--- src/rtl/bit_scan_pkg.sv ---
// bit_scan_pkg
//   Shared constants for bit_scan_unit: operation mode encodings and the
//   FSM state type.
package bit_scan_pkg;

    // Operation select, driven on the mode input
    localparam logic [1:0] MODE_REV = 2'b00;  // bit reverse
    localparam logic [1:0] MODE_POP = 2'b01;  // population count
    localparam logic [1:0] MODE_CLZ = 2'b10;  // leading-zero count
    localparam logic [1:0] MODE_PAR = 2'b11;  // parity

    typedef enum logic [1:0] {
        S_IDLE = 2'b00,
        S_RUN  = 2'b01,
        S_DONE = 2'b10
    } state_t;

endpackage : bit_scan_pkg

--- src/rtl/bit_scan_unit.sv ---
// bit_scan_unit
//   Multi-cycle bit-transform unit. An operand is accepted under a
//   start/busy/done handshake, scanned one bit per cycle MSB first, and the
//   result is presented on out and held until the next completion.
//
// Parameters
//   WIDTH  operand/result width, legal range 2..32
//
// Ports
//   clk    in   rising-edge clock
//   rst_n  in   synchronous active-low reset
//   start  in   request, accepted only while busy=0 (IDLE or DONE)
//   mode   in   2'b00 REV, 2'b01 POP, 2'b10 CLZ, 2'b11 PAR
//   in     in   WIDTH-bit operand
//   busy   out  high for the WIDTH scanning cycles
//   done   out  one-cycle pulse when out has just been updated
//   out    out  WIDTH-bit result, held until the next completion
module bit_scan_unit
    import bit_scan_pkg::*;
#(
    parameter int WIDTH = 4
) (
    input  logic             clk,
    input  logic             rst_n,
    input  logic             start,
    input  logic [1:0]       mode,
    input  logic [WIDTH-1:0] in,
    output logic             busy,
    output logic             done,
    output logic [WIDTH-1:0] out
);

    // Bit counter wide enough to hold WIDTH; not a user parameter.
    localparam int CW = $clog2(WIDTH + 1);

    localparam logic [CW-1:0]    CNT_LAST = CW'(WIDTH - 1);
    localparam logic [WIDTH-1:0] ONE      = WIDTH'(1);
    localparam logic [WIDTH-1:0] ZERO     = '0;

    state_t           state;
    logic [WIDTH-1:0] sr;        // operand shift register, scanned from MSB
    logic [WIDTH-1:0] acc;       // running result
    logic [WIDTH-1:0] acc_nxt;
    logic [1:0]       mode_q;    // mode captured at the accepting edge
    logic [CW-1:0]    cnt;       // bits consumed so far
    logic             seen_one;  // CLZ: a 1 has already been scanned
    logic             seen_nxt;
    logic             b;         // bit under scan this cycle

    assign b = sr[WIDTH-1];

    // Per-bit accumulator step. Only meaningful in RUN; the FSM ignores it
    // elsewhere.
    always_comb begin
        acc_nxt  = acc;
        seen_nxt = seen_one;
        unique case (mode_q)
            // Each scanned bit enters at the top and moves down, so the
            // first (MSB) bit ends in acc[0] after WIDTH steps.
            MODE_REV: acc_nxt = {b, acc[WIDTH-1:1]};
            MODE_POP: acc_nxt = b ? acc + ONE : acc;
            MODE_CLZ: begin
                if (b)
                    seen_nxt = 1'b1;
                else if (!seen_one)
                    acc_nxt = acc + ONE;
            end
            MODE_PAR: acc_nxt = {ZERO[WIDTH-1:1], acc[0] ^ b};
            default:  acc_nxt = acc;
        endcase
    end

    always_ff @(posedge clk) begin
        if (!rst_n) begin
            state    <= S_IDLE;
            busy     <= 1'b0;
            done     <= 1'b0;
            out      <= '0;
            acc      <= '0;
            sr       <= '0;
            cnt      <= '0;
            mode_q   <= MODE_REV;
            seen_one <= 1'b0;
        end else begin
            // done is a single-cycle pulse; only the RUN->DONE edge sets it.
            done <= 1'b0;
            unique case (state)
                S_RUN: begin
                    sr       <= sr << 1;
                    acc      <= acc_nxt;
                    seen_one <= seen_nxt;
                    cnt      <= cnt + CW'(1);
                    if (cnt == CNT_LAST) begin
                        out   <= acc_nxt;
                        done  <= 1'b1;
                        busy  <= 1'b0;
                        state <= S_DONE;
                    end
                end
                // DONE behaves like IDLE for acceptance, giving back-to-back
                // operations one per WIDTH+1 cycles.
                S_IDLE, S_DONE: begin
                    if (start) begin
                        sr       <= in;
                        mode_q   <= mode;
                        acc      <= '0;
                        cnt      <= '0;
                        seen_one <= 1'b0;
                        busy     <= 1'b1;
                        state    <= S_RUN;
                    end else begin
                        state <= S_IDLE;
                    end
                end
                default: begin
                    busy  <= 1'b0;
                    state <= S_IDLE;
                end
            endcase
        end
    end

endmodule : bit_scan_unit

--- config.mk ---
export PLATFORM = ihp-sg13g2
export DESIGN_NAME = bit_scan_unit
export DESIGN_NICKNAME = d
export VERILOG_FILES = /design/src/rtl/bit_scan_pkg.sv /design/src/rtl/bit_scan_unit.sv
export SDC_FILE = /design/constraint.sdc
export NUM_CORES = 1
export LEC_CHECK = 0
export BUFFER_PORTS_ARGS = -buffer_cell sg13g2_buf_4
export CAP_MARGIN = 20
export CORE_UTILIZATION = 50
export DETAILED_ROUTE_END_ITERATION = 6
export PLACE_DENSITY = 0.82
export SYNTH_ARGS = -nofsm -noshare
export SYNTH_HDL_FRONTEND = slang
export SYNTH_SLANG_ARGS = --single-unit
--- constraint.sdc ---
create_clock -name clk -period 1.9 [get_ports clk]
set_clock_uncertainty 0.2 [all_clocks]
set_input_delay 0.095 -clock clk [delete_from_list [all_inputs] [get_ports clk]]
set_output_delay 0.095 -clock clk [all_outputs]
set_load 0.03 [all_outputs]
--- ihp-sg13g2_excerpts/config.mk ---
# Excerpt of ihp-sg13g2/config.mk
# A value set with ?= is a default, which the design's own settings replace.
export DONT_USE_CELLS += \
sg13g2_lgcp_1 \
sg13g2_sighold \
sg13g2_slgcp_1 \
sg13g2_dfrbp_2
export IO_PLACER_V ?= Metal2
export IO_PLACER_H ?= Metal3
export CORE_MARGIN ?= 17.5
export PLACE_DENSITY ?= 0.65
export MIN_ROUTING_LAYER    ?= Metal2
export MAX_ROUTING_LAYER    ?= Metal5
--- ihp-sg13g2_excerpts/tech.lef ---
# Excerpt of ihp-sg13g2/lef/sg13g2_tech.lef
LAYER Metal1
  TYPE ROUTING ;
  DIRECTION HORIZONTAL ;
  PITCH 0.42 ;
  WIDTH 0.16 ;
END Metal1
LAYER Metal2
  TYPE ROUTING ;
  DIRECTION VERTICAL ;
  PITCH 0.48 ;
  WIDTH 0.20 ;
END Metal2
LAYER Metal3
  TYPE ROUTING ;
  DIRECTION HORIZONTAL ;
  PITCH 0.42 ;
  WIDTH 0.20 ;
END Metal3
LAYER Metal4
  TYPE ROUTING ;
  DIRECTION VERTICAL ;
  PITCH 0.48 ;
  WIDTH 0.20 ;
END Metal4
LAYER Metal5
  TYPE ROUTING ;
  DIRECTION HORIZONTAL ;
  PITCH 0.42 ;
  WIDTH 0.20 ;
END Metal5
# Excerpt of ihp-sg13g2/lef/sg13g2_stdcell.lef
SITE CoreSite
  CLASS CORE ;
  SIZE 0.48 BY 3.78 ;
END CoreSite
--- ihp-sg13g2_excerpts/setRC.tcl ---
# Excerpt of ihp-sg13g2/setRC.tcl
# kohm/um and pF/um, for estimates until the routed wires are extracted.
set_layer_rc -layer Metal2 -resistance 2.53519E-03 -capacitance 1.69121E-04
set_layer_rc -layer Metal3 -resistance 1.54329E-03 -capacitance 1.82832E-04
set_layer_rc -layer Metal4 -resistance 6.31424E-04 -capacitance 1.66454E-04
set_layer_rc -layer Metal5 -resistance 6.84051E-04 -capacitance 8.57431E-05
set_wire_rc -signal -resistance 2.07259E-03 -capacitance 1.73072E-04
set_wire_rc -clock -resistance 2.48603E-03 -capacitance 1.44812E-04
--- ihp-sg13g2_excerpts/cells.lib ---
/* Parts of the Liberty data used for synthesis and timing (excerpt, values as in the source).
   Cells: for some kinds of gate, the type with the most instances after synthesis (run 1). It also
   covers part of the worst setup path after layout (run 1). Delay tables are given for some arcs of
   that path, cut to the rows and columns near its slews and loads. Further tables are examples,
   with their first few index points only. Other cells, attributes and tables are omitted. */
/* ihp-sg13g2/lib/sg13g2_stdcell_typ_1p20V_25C.lib */
library (sg13g2_stdcell_typ_1p20V_25C) {
  delay_model : table_lookup;
  capacitive_load_unit (1,pf);
  leakage_power_unit : "1pW";
  time_unit : "1ns";
  voltage_unit : "1V";
  nom_temperature : 25;
  nom_voltage : 1.2;
  operating_conditions (sg13g2_stdcell_typ_1p20V_25C) {
    process : 1;
    temperature : 25;
    voltage : 1.2;
  }
  power_lut_template (POWER_7x7ds1) {
    variable_1 : input_transition_time;
    variable_2 : total_output_net_capacitance;
  }
  lu_table_template (TIMING_DELAY_7x7ds1) {
    variable_1 : input_net_transition;
    variable_2 : total_output_net_capacitance;
  }
  power_lut_template (passive_POWER_7x1ds1) {
    variable_1 : input_transition_time;
  }
  cell (sg13g2_a21oi_1) {
    area : 9.072;
    cell_leakage_power : 114.477;
    pin (Y) {
      direction : "output";
      function : "!((A1*A2)+B1)";
      max_capacitance : 0.3;
      internal_power () {
        related_pin : "B1";
        rise_power (POWER_7x7ds1) {
          index_1 ("0.0186, 0.0966");
          index_2 ("0.001, 0.0234, 0.039");
          values ( \
            "0.00220478, 0.00264468, 0.0026041", \
            "0.00214634, 0.00240001, 0.00244723" \
          );
        }
      }
    }
    pin (A1) {
      direction : "input";
      capacitance : 0.00301392;
      rise_capacitance : 0.00298592;
      fall_capacitance : 0.00304192;
    }
    pin (A2) {
      direction : "input";
      capacitance : 0.00304949;
      rise_capacitance : 0.00309582;
      fall_capacitance : 0.00300316;
    }
    pin (B1) {
      direction : "input";
      capacitance : 0.00287829;
      rise_capacitance : 0.0029488;
      fall_capacitance : 0.00280779;
    }
  }
  cell (sg13g2_buf_1) {
    area : 7.2576;
    pin (X) {
      direction : "output";
      function : "A";
      max_capacitance : 0.3;
      timing () {
        related_pin : "A";
        timing_sense : positive_unate;
        timing_type : combinational;
        cell_rise (TIMING_DELAY_7x7ds1) {
          index_1 ("0.0186, 0.0966, 0.174, 0.3294");
          index_2 ("0.0234, 0.039");
          values ( \
            "0.115315, 0.158891", \
            "0.149228, 0.192875", \
            "0.170779, 0.214343", \
            "0.202704, 0.246186" \
          );
        }
      }
    }
    pin (A) {
      direction : "input";
      capacitance : 0.00226339;
      rise_capacitance : 0.00229273;
      fall_capacitance : 0.00223405;
    }
  }
  cell (sg13g2_dfrbpq_1) {
    area : 48.9888;
    cell_leakage_power : 510.516;
    pin (Q) {
      direction : "output";
      function : "IQ";
      max_capacitance : 0.3;
      timing () {
        related_pin : "CLK";
        timing_sense : non_unate;
        timing_type : rising_edge;
        cell_rise (TIMING_DELAY_7x7ds1) {
          index_1 ("0.0186, 0.0966");
          index_2 ("0.001, 0.0234");
          values ( \
            "0.156312, 0.221556", \
            "0.193883, 0.259702" \
          );
        }
      }
    }
    pin (CLK) {
      direction : "input";
      capacitance : 0.00276968;
      rise_capacitance : 0.00296935;
      fall_capacitance : 0.00253673;
      internal_power () {
        rise_power (passive_POWER_7x1ds1) {
          index_1 ("0.0186, 0.0966, 0.174");
          values ( \
            "0.0110468, 0.0106605, 0.0106869" \
          );
        }
      }
    }
    pin (D) {
      direction : "input";
      capacitance : 0.00141962;
      rise_capacitance : 0.00140953;
      fall_capacitance : 0.00142972;
    }
    pin (RESET_B) {
      direction : "input";
      capacitance : 0.00508666;
      rise_capacitance : 0.00509659;
      fall_capacitance : 0.00507838;
    }
    ff (IQ,IQN) {
      clear : "RESET_B'";
      clocked_on : "CLK";
      next_state : "D";
    }
  }
  cell (sg13g2_nand2_1) {
    area : 7.2576;
    cell_leakage_power : 81.2456;
    pin (Y) {
      direction : "output";
      function : "!(A*B)";
      max_capacitance : 0.3;
    }
    pin (A) {
      direction : "input";
      capacitance : 0.00288593;
      rise_capacitance : 0.00292764;
      fall_capacitance : 0.00284422;
    }
    pin (B) {
      direction : "input";
      capacitance : 0.00297812;
      rise_capacitance : 0.00309603;
      fall_capacitance : 0.0028602;
    }
  }
  cell (sg13g2_nor2_1) {
    area : 7.2576;
    cell_leakage_power : 82.9235;
    pin (Y) {
      direction : "output";
      function : "!(A+B)";
      max_capacitance : 0.3;
    }
    pin (A) {
      direction : "input";
      capacitance : 0.00304068;
      rise_capacitance : 0.00301218;
      fall_capacitance : 0.00306918;
    }
    pin (B) {
      direction : "input";
      capacitance : 0.00291906;
      rise_capacitance : 0.00299277;
      fall_capacitance : 0.00284534;
    }
  }
  cell (sg13g2_o21ai_1) {
    area : 9.072;
    cell_leakage_power : 126.64;
    pin (Y) {
      direction : "output";
      function : "!((A1+A2)*B1)";
      max_capacitance : 0.3;
      timing () {
        related_pin : "A1";
        timing_sense : negative_unate;
        timing_type : combinational;
        cell_fall (TIMING_DELAY_7x7ds1) {
          index_1 ("0.0186, 0.0966");
          index_2 ("0.001, 0.0234, 0.039");
          values ( \
            "0.0463427, 0.141384, 0.206096", \
            "0.0732122, 0.176555, 0.241735" \
          );
        }
      }
    }
    pin (A1) {
      direction : "input";
      capacitance : 0.00337155;
      rise_capacitance : 0.00346418;
      fall_capacitance : 0.00327892;
    }
    pin (A2) {
      direction : "input";
      capacitance : 0.0033406;
      rise_capacitance : 0.00352754;
      fall_capacitance : 0.00315366;
    }
    pin (B1) {
      direction : "input";
      capacitance : 0.00320963;
      rise_capacitance : 0.00329962;
      fall_capacitance : 0.00311964;
    }
  }
  cell (sg13g2_or2_1) {
    area : 9.072;
    pin (X) {
      direction : "output";
      function : "(A+B)";
      max_capacitance : 0.3;
      timing () {
        related_pin : "B";
        timing_sense : positive_unate;
        timing_type : combinational;
        cell_rise (TIMING_DELAY_7x7ds1) {
          index_1 ("0.0966, 0.174");
          index_2 ("0.001, 0.0234, 0.039");
          values ( \
            "0.0863646, 0.152687, 0.196159", \
            "0.107793, 0.174958, 0.218268" \
          );
        }
      }
    }
    pin (A) {
      direction : "input";
      capacitance : 0.00246875;
      rise_capacitance : 0.0024593;
      fall_capacitance : 0.00247819;
    }
    pin (B) {
      direction : "input";
      capacitance : 0.00229712;
      rise_capacitance : 0.00234896;
      fall_capacitance : 0.00224527;
    }
  }
}
# == Use of the excerpt's cells after synthesis (run 1) ==
# synth_cell_usage
cell_type,count,total_area_um2
dfrbpq_1,22,1077.8
nor2_1,19,137.9
a21oi_1,17,154.2
nand2_1,12,87.1
o21ai_1,9,81.6
or2_1,2,18.1
buf_1,2,14.5
other types (19),63,682.1
all cells,146,2253.4

# == Worst setup path after layout (run 1), arc by arc ==
# With extracted wires. A load is pins plus wire; the timer also models wire resistance, so a delay can differ from the table's value at that load.
# layout_launch
path_kind,register to register
launch_clock_arrival_ns,0.1864
# layout_path_arcs
cell_type,pins,edges,wire_delay_in_ns,input_transition_ns,fanout,output_load_pF,cell_delay_ns
dfrbpq_1,CLK->Q,rise->rise,0.0000,0.0604,4,0.0183,0.2269
buf_1,A->X,rise->rise,0.0001,0.0818,6,0.0251,0.1473
buf_1,A->X,rise->rise,0.0002,0.1085,5,0.0236,0.1529
or2_1,B->X,rise->rise,0.0002,0.1026,3,0.0134,0.1248
o21ai_1,A1->Y,rise->fall,0.0001,0.0639,2,0.0104,0.1036
a221oi_1,B2->Y,fall->rise,0.0001,0.0799,2,0.0111,0.2204
a21oi_1,A1->Y,rise->fall,0.0001,0.2000,1,0.0044,0.1109
# layout_path_end
arrival_ns,1.2741
required_ns,1.7594
path_slack_ns,0.4853

==> out/summary.txt, run 1 <==
CORE AREA - 4290 sq um
max incr delay on CP - 0.23 ns
cell mode on critical path - buf_1
CTS tree - built
Synth warnings - 1
Remaining Overflow, GRT - 0
DP Area - 2600 sq um
area leader, netlist - dfrbpq_1
number of max-cap violations - 0
Initial Util - 52.6%
status - finished clean
Slowest cell on crit path - dfrbpq_1
crit path cell chain - buf_1 -> buf_1 -> or2_1 -> o21ai_1 -> a221oi_1 -> a21oi_1
Slew Viols, Final - 0
Critical R2R Launch - sr[3]
vias per inst - 6.07
VDD IR-drop max - 3.42 mV
first-pass GRT wire length - 6790 um
Die Wd - 102 um
Area Growth Syn to Fin - 23.7%
clk slew on worst S/H paths - 0.06 ns
post-DP HPWL - 3230 um
wire length on Metal4 - 299 um
Worst setup EP type - flop
fraction of layout cells with a size suffix above 1 - 10.0%
CTS max path bufs - 2
area occupied by multi-input gates - 1040 sq um
post-synth top area share - 47.8%
RSZ-0062 raised after global routing - false
FMAX - 707 MHz
Pre-antenna DRT Iters - 4
TritonCTS buffer count - 5
die footprint - 10400 sq um
endpoints failing hold - 0
CP max FO - 6
syn_area_per_cell - 15.4 sq um
Detailed Route Iter0 Violations - 178
Worst Setup SP - sr[3]
CP Class - reg2reg
HP Class - reg2reg
Leak - 107 nW
Finish-stage setup viols - 0
Worst Hold Launch - out[0]
initial antenna violation count - 0
vias - 1214
Fill cells - 223
total power - 926 uW
Metal3 routed WL - 1600 um
Tightest Pin Transition - 0.244 ns
# rows - 17
Syn Std Cell Area - 2250 sq um
wire per inst - 20.4 um
synth top area cells - dfrbpq_1, a21oi_1, a221oi_1
post-synthesis sequential area ratio - 47.8%
I/O Pins - 15
Setup crit start kind - flop
vias in the first global route - 1135
tap cells - 0
power per cell area - 332 nW/um^2
CTS H-tree depth - 2
Clock Latency Late Sink - 0.20 ns
gp weighted congestion - 0.506
die height - 102 um
Routed Antenna Nets - 0
final period utilization - 74.5%
CTS root buf - buf_2
Slew HR - 90.3%
Total GRT Usage - 5.81%
Post-Route WL - 4090 um
setup tns final - 0 ns
Nets - 209
Clock Sinks - 22
hold buffer count at CTS - 8
ANT cells - 0
area of all placed cells without fillers - 2790 sq um
Critical Path RT - 1.76 ns
wire length on Metal2 - 2190 um
Final Critical Period - 1.41 ns
drt drc - 0
largest net degree at the start of global routing - 9
arrival time worst endpoint - 1.27 ns
Netlist cell types - 26
post-cts resize count - 0
Post-Synthesis Cells - 146
setup bufs post-CTS - 0
sequential cell area - 1080 sq um
max-fanout violation count - 0
Port-buffer cells - 14
most frequent cells in the layout - dfrbpq_1, tiehi, nor2_1
register bit total from synthesis - 22
critical path, delay by kind of cell, from the launching register on:
family / cells / cell delay (ns)
and+or+nand+nor: 1 / 0.12
DFF: 1 / 0.23
AOI/OAI and AO/OA: 3 / 0.43
buffers and inverters: 2 / 0.30
power breakdown:
| group | internal, mW | switching [mW] |
|---|---|---|
| Combinational | 0.0506 | 0.0640 |
| Sequential | 0.648 | 0.0141 |
| Clock | 0.0558 | 0.0935 |
cells in the mapped netlist, drive strengths merged:
| cell type | n |
|---|---|
| dfrbpq | 22 |
| nor2 | 19 |
| a21oi | 17 |
| nand2 | 12 |
| a221oi | 10 |
| buf | 9 |
| nor2b | 9 |
| o21ai | 9 |
| nor3 | 8 |
| nand3 | 6 |
| inv | 5 |
| nand2b | 4 |
| nand3b | 3 |
| a22oi | 2 |
| and3 | 2 |
| nor4 | 2 |
| or2 | 2 |
| or3 | 1 |
| or4 | 1 |
| tiehi | 1 |
| xnor2 | 1 |
| xor2 | 1 |
through the flow:
step                      utilization, %  hold WS [ns]  worst slack [ns]  std cells
final                               65.0         0.100             0.485        200
after detailed placement            60.6        0.0725             0.535        185
after global routing                65.0         0.139             0.399        200
after CTS                           65.0         0.108             0.516        200
after global placement              60.6        0.0687             0.544        185
after floorplan                        -       -0.0179             0.819        167
flip-flops by register name, indices dropped and copies added, names as in the netlist:
signal,count
busy,1
done,1
acc,4
sr,4
out,4
mode_q,2
cnt,3
seen_one,1
state,2
routing by layer:
metal   vias up  track usage, %  part of all wire (%)
Metal1      619               -                     -
Metal2      538            16.5                    54
Metal3       57            7.37                    39
Metal4        0           0.797                   7.3
Metal5        -               0                     0
final cells by class:
type                            instances  share of cell area, %
Sequential cell                        22                   38.7
Tie cell                               22                   5.73
Multi-Input combinational cell        109                   37.2
Inverter                                5                  0.977
Timing Repair Buffer                   35                   15.4
Clock inverter                          2                  0.391
Clock buffer                            5                   1.63
cells by family after synthesis:
logic type,synth area share [%]
buffers and inverters,5.80
XOR/XNOR,1.29
AO/OA/AOI/OAI,17.9
flip-flops,47.8
other,0.322
AND/OR/NAND/NOR,26.9
final timing paths:
path,cells after the start,endpoint,slack [ns]
max,6,out[1],0.49
min,2,out[0],0.10
max reg2reg,6,out[1],0.49
min reg2reg,2,out[0],0.10
(Power assumes the default switching activity.)
==> run 2, diff against run 1 <==
Clock period 1.9 ns to 1.46 ns, I/O delays scaled along.
==> out/summary.txt, run 2 (synthesis gave the netlist of run 1 again) <==
status - finished clean
arrival time worst endpoint - 1.24 ns
RSZ-0062 raised after global routing - false
endpoint of the worst register-to-register path - mode_q[0]
die footprint - 10400 sq um
Slew Viols, Final - 0
power per cell area - 430 nW/um^2
endpoints failing hold - 0
CTS H-tree depth - 2
die height - 102 um
drt drc - 0
largest net degree at the start of global routing - 9
final std cells w/o fill - 203
Routed Antenna Nets - 0
wire length on Metal4 - 220 um
Cells after DPL - 186
Final Critical Period - 1.36 ns
wire per inst - 19.9 um
Total GRT Usage - 5.97%
gp weighted congestion - 0.505
post-DP HPWL - 3020 um
CTS tree - built
max-fanout violation count - 0
hold-critical path depth - 2
max incr delay on CP - 0.40 ns
CP max FO - 7
number of max-cap violations - 0
FMAX - 734 MHz
TritonCTS buffer count - 5
HP Class - reg2reg
initial antenna violation count - 0
top flop regs - acc (4), out (4), sr (4)
Area Growth Syn to Fin - 25.7%
Critical R2R Launch - state[0]
Finish-stage setup viols - 0
CORE AREA - 4290 sq um
Fill cells - 221
Nets - 212
Detailed Route Iter0 Violations - 88
Worst Hold Launch - out[0]
VDD IR-drop max - 6.34 mV
Tightest Pin Transition - 0.208 ns
most frequent cells in the layout - dfrbpq_1, tiehi, nor2_1
Initial Util - 52.6%
Port-buffer cells - 14
Post-Route WL - 4030 um
total power - 1.22 mW
# rows - 17
Remaining Overflow, GRT - 0
vias - 1190
Die Wd - 102 um
Hold EP - out[0]
Setup crit start kind - flop
Clock Latency Late Sink - 0.20 ns
vias in the first global route - 1157
vias per inst - 5.86
Critical Path RT - 1.34 ns
CP Class - reg2reg
CP bufs+invs - 2
ANT cells - 0
CTS root buf - buf_2
Leak - 105 nW
setup tns final - 0 ns
wire length on Metal2 - 2270 um
Metal3 routed WL - 1550 um
reg2reg path depth - 5
critical path's top delay family - buffers and inverters
Worst setup EP type - flop
CTS max path bufs - 2
R2R Setup Slk - 0.1 ns
DR top layer - Metal4
Pre-antenna DRT Iters - 4
Clock Sinks - 22
Slew HR - 91.7%
crit path cell chain - buf_1 -> nor2b_2 -> nand2_1 -> dlygate4sd3_1 -> a21oi_1
fraction of layout cells with a size suffix above 1 - 10.8%
clk slew on worst S/H paths - 0.07 ns
tap cells - 0
Slowest cell on crit path - dlygate4sd3_1
I/O Pins - 15
first-pass GRT wire length - 6930 um
final period utilization - 93.3%
-- run 2: changes by cell type in the layout (fill, tap and decap cells not counted), sizes merged --
cell | previous run | this run
dlygate4sd3 | 8 | 10
buf | 32 | 33
-- run 2: metrics by stage --
stage	hold WS (ns)	setup WS (ns)	cell area [sq um]	util, %
4_1_cts	0.110	0.0269	2830	66.0
3_5_place_dp	0.0500	0.216	2610	60.9
2_1_floorplan	-0.0399	0.379	2410	-
3_3_place_gp	0.0459	0.261	2610	60.9
6_report	0.105	0.0981	2830	66.1
5_1_grt	0.131	0.00183	2830	66.1
-- run 2: tightest hold or removal path: stages (launching register included) --
cell	delay, ns
dfrbpq_1	0.19
nand3_1	0.04
o21ai_1	0.04
-- run 2: layout make-up --
type	instances	area [sq um]	share of cell area [%]
clock buffer	5	45.4	1.60
inverter	5	27.2	0.961
clock inverter	2	10.9	0.384
multi-input combinational	109	1040	36.8
sequential	22	1080	38.1
timing repair buffer	38	470	16.6
tie	22	160	5.64
-- run 2: worst max-delay path by stage --
stage,from,endpoint,depth (start not counted)
finish,state[0],mode_q[0],5
floorplan,acc[1],acc[3],4
global route,state[0],mode_q[0],5
detailed placement,sr[3],acc[2],5
global placement,sr[3],acc[2],5
CTS,state[0],mode_q[0],5
-- run 2: what timing repair did --
item,4_1_cts,5_1_grt
endpoints found under the setup margin,0,2
endpoints found under the hold margin,15,0
hold buffers,10,0
setup buffers,0,0
resized for setup,0,1
-- run 2: layer usage --
metal,up-vias,global-route usage [%]
Metal1,623,-
Metal2,517,17.6
Metal3,50,7.61
Metal4,0,0.0938
Metal5,-,0
-- run 2: where the power goes --
group	switching (mW)	internal (mW)	total, mW
sequential	0.0186	0.843	0.861
clock	0.132	0.0728	0.205
combinational	0.0823	0.0702	0.153
==> run 3, diff against run 2 <==
Settings changed: HOLD_SLACK_MARGIN set to 0.15, SETUP_SLACK_MARGIN set to 0.4.
==> out/summary.txt, run 3 (synthesis gave the netlist of run 1 again) <==
wire length on Metal2 - 3030 um
Port-buffer cells - 14
VDD IR-drop max - 3.37 mV
final period utilization - 87.6%
arrival time worst endpoint - 1.14 ns
Final Critical Period - 1.28 ns
Remaining Overflow, GRT - 0
Cells after DPL - 184
endpoints failing hold - 0
CP Class - reg2reg
Fill cells - 157
Metal3 routed WL - 2070 um
gp weighted congestion - 0.493
I/O Pins - 15
power per cell area - 390 nW/um^2
drt drc - 0
Tightest Pin Transition - 0.213 ns
ANT cells - 0
Finish-stage setup viols - 0
# rows - 17
fraction of layout cells with a size suffix above 1 - 23.9%
Initial Util - 52.6%
tap cells - 0
Total GRT Usage - 7.65%
DP Worst Slack - 0.136 ns
Nets - 256
most frequent cells in the layout - buf_1, tiehi, dlygate4sd3_1
die height - 102 um
DP Area - 2600 sq um
Slew Viols, Final - 0
commonest non-fill, non-tap cell in the layout - buf_1
setup tns final - 0 ns
Die Wd - 102 um
largest net degree at the start of global routing - 9
CP max FO - 3
Routed Antenna Nets - 0
clk slew on worst S/H paths - 0.07 ns
Slew HR - 91.5%
FMAX - 782 MHz
Leak - 88.7 nW
vias in the first global route - 1392
wire per inst - 24.9 um
HP Class - reg2reg
top flop regs - acc (4), out (4), sr (4)
CORE AREA - 4290 sq um
final std cells w/o fill - 247
Post-Route WL - 6150 um
Detailed Route Iter0 Violations - 133
Setup crit start kind - flop
status - finished clean
die footprint - 10400 sq um
CTS H-tree depth - 2
Worst Setup Slack, final - 0.181 ns
Critical Path RT - 1.32 ns
initial antenna violation count - 0
Worst setup EP type - flop
number of max-cap violations - 0
RSZ-0062 raised after global routing - true
TritonCTS buffer count - 5
Clock Latency Late Sink - 0.21 ns
first-pass GRT wire length - 8760 um
vias - 1530
vias per inst - 6.19
CTS max path bufs - 2
CTS root buf - buf_2
hold slack - 0.152 ns
max-fanout violation count - 0
Pre-antenna DRT Iters - 4
post-DP HPWL - 3070 um
area of all placed cells without fillers - 3360 sq um
CTS tree - built
Area Growth Syn to Fin - 49.0%
wire length on Metal4 - 1050 um
Clock Sinks - 22
-- run 3: cell count changes in the layout (fill, tap and decap cells not counted), moves of 3 or more --
cell           delta
dfrbpq_2         +10
nor3_2            +3
buf_2             +9
dlygate4sd3_1     +6
buf_8             +3
nor2_1            -4
dfrbpq_1         -10
nor3_1            -3
nor2_2            +4
buf_1            +26
-- run 3: timing repair --
action,in CTS,in global routing
hold buffers,15,2
setup buffers,28,12
gates resized for setup,22,15
endpoints found under the hold margin,22,7
endpoints found under the setup margin,18,21
pin swaps,11,9
-- run 3: cell type report --
cell class              instances  area (sq um)  area share [%]
clock buffers                   5          45.4            1.35
repair buffers                 82           909            27.1
clock inverters                 2          10.9           0.324
flip-flops and latches         22          1100            32.6
multi-input cells             109          1110            33.1
inverters                       5          27.2           0.810
tie cells                      22           160            4.75
-- run 3: worst max-delay path, stage by stage, from the launching register on --
cell and delay [ns]:
dfrbpq_2 0.21, buf_8 0.08, or2_1 0.13, buf_1 0.09, buf_2 0.09, nor2_2 0.08, a221oi_1 0.09, a221oi_1 0.17
-- run 3: layer usage --
layer   up-vias  GRT usage [%]  part of all wire, %
Metal1      712              -                    -
Metal2      672           21.3                   49
Metal3      146           9.35                   34
Metal4        0           1.92                   17
Metal5        -              0                    0
-- run 3: stage by stage --
stage / util [%] / power, mW
after global routing: 78.3 / 1.36
final: 78.3 / 1.31
after global placement: 60.6 / 1.00
after floorplan: - / 0.971
after detailed placement: 60.6 / 1.01
after CTS: 74.1 / 1.27
-- run 3: where the power goes --
group | internal (mW) | switching (mW)
Sequential | 0.848 | 0.0170
Clock | 0.0728 | 0.139
Combinational | 0.115 | 0.117
-- run 3: final timing paths --
| kind | from | end | slack (ns) | cells past startpoint |
|---|---|---|---|---|
| setup reg to reg | sr[3] | acc[3] | 0.18 | 7 |
| hold / removal | out[2] | out[2] | 0.15 | 2 |
| hold reg to reg | out[2] | out[2] | 0.15 | 2 |
| setup / recovery | sr[3] | acc[3] | 0.18 | 7 |
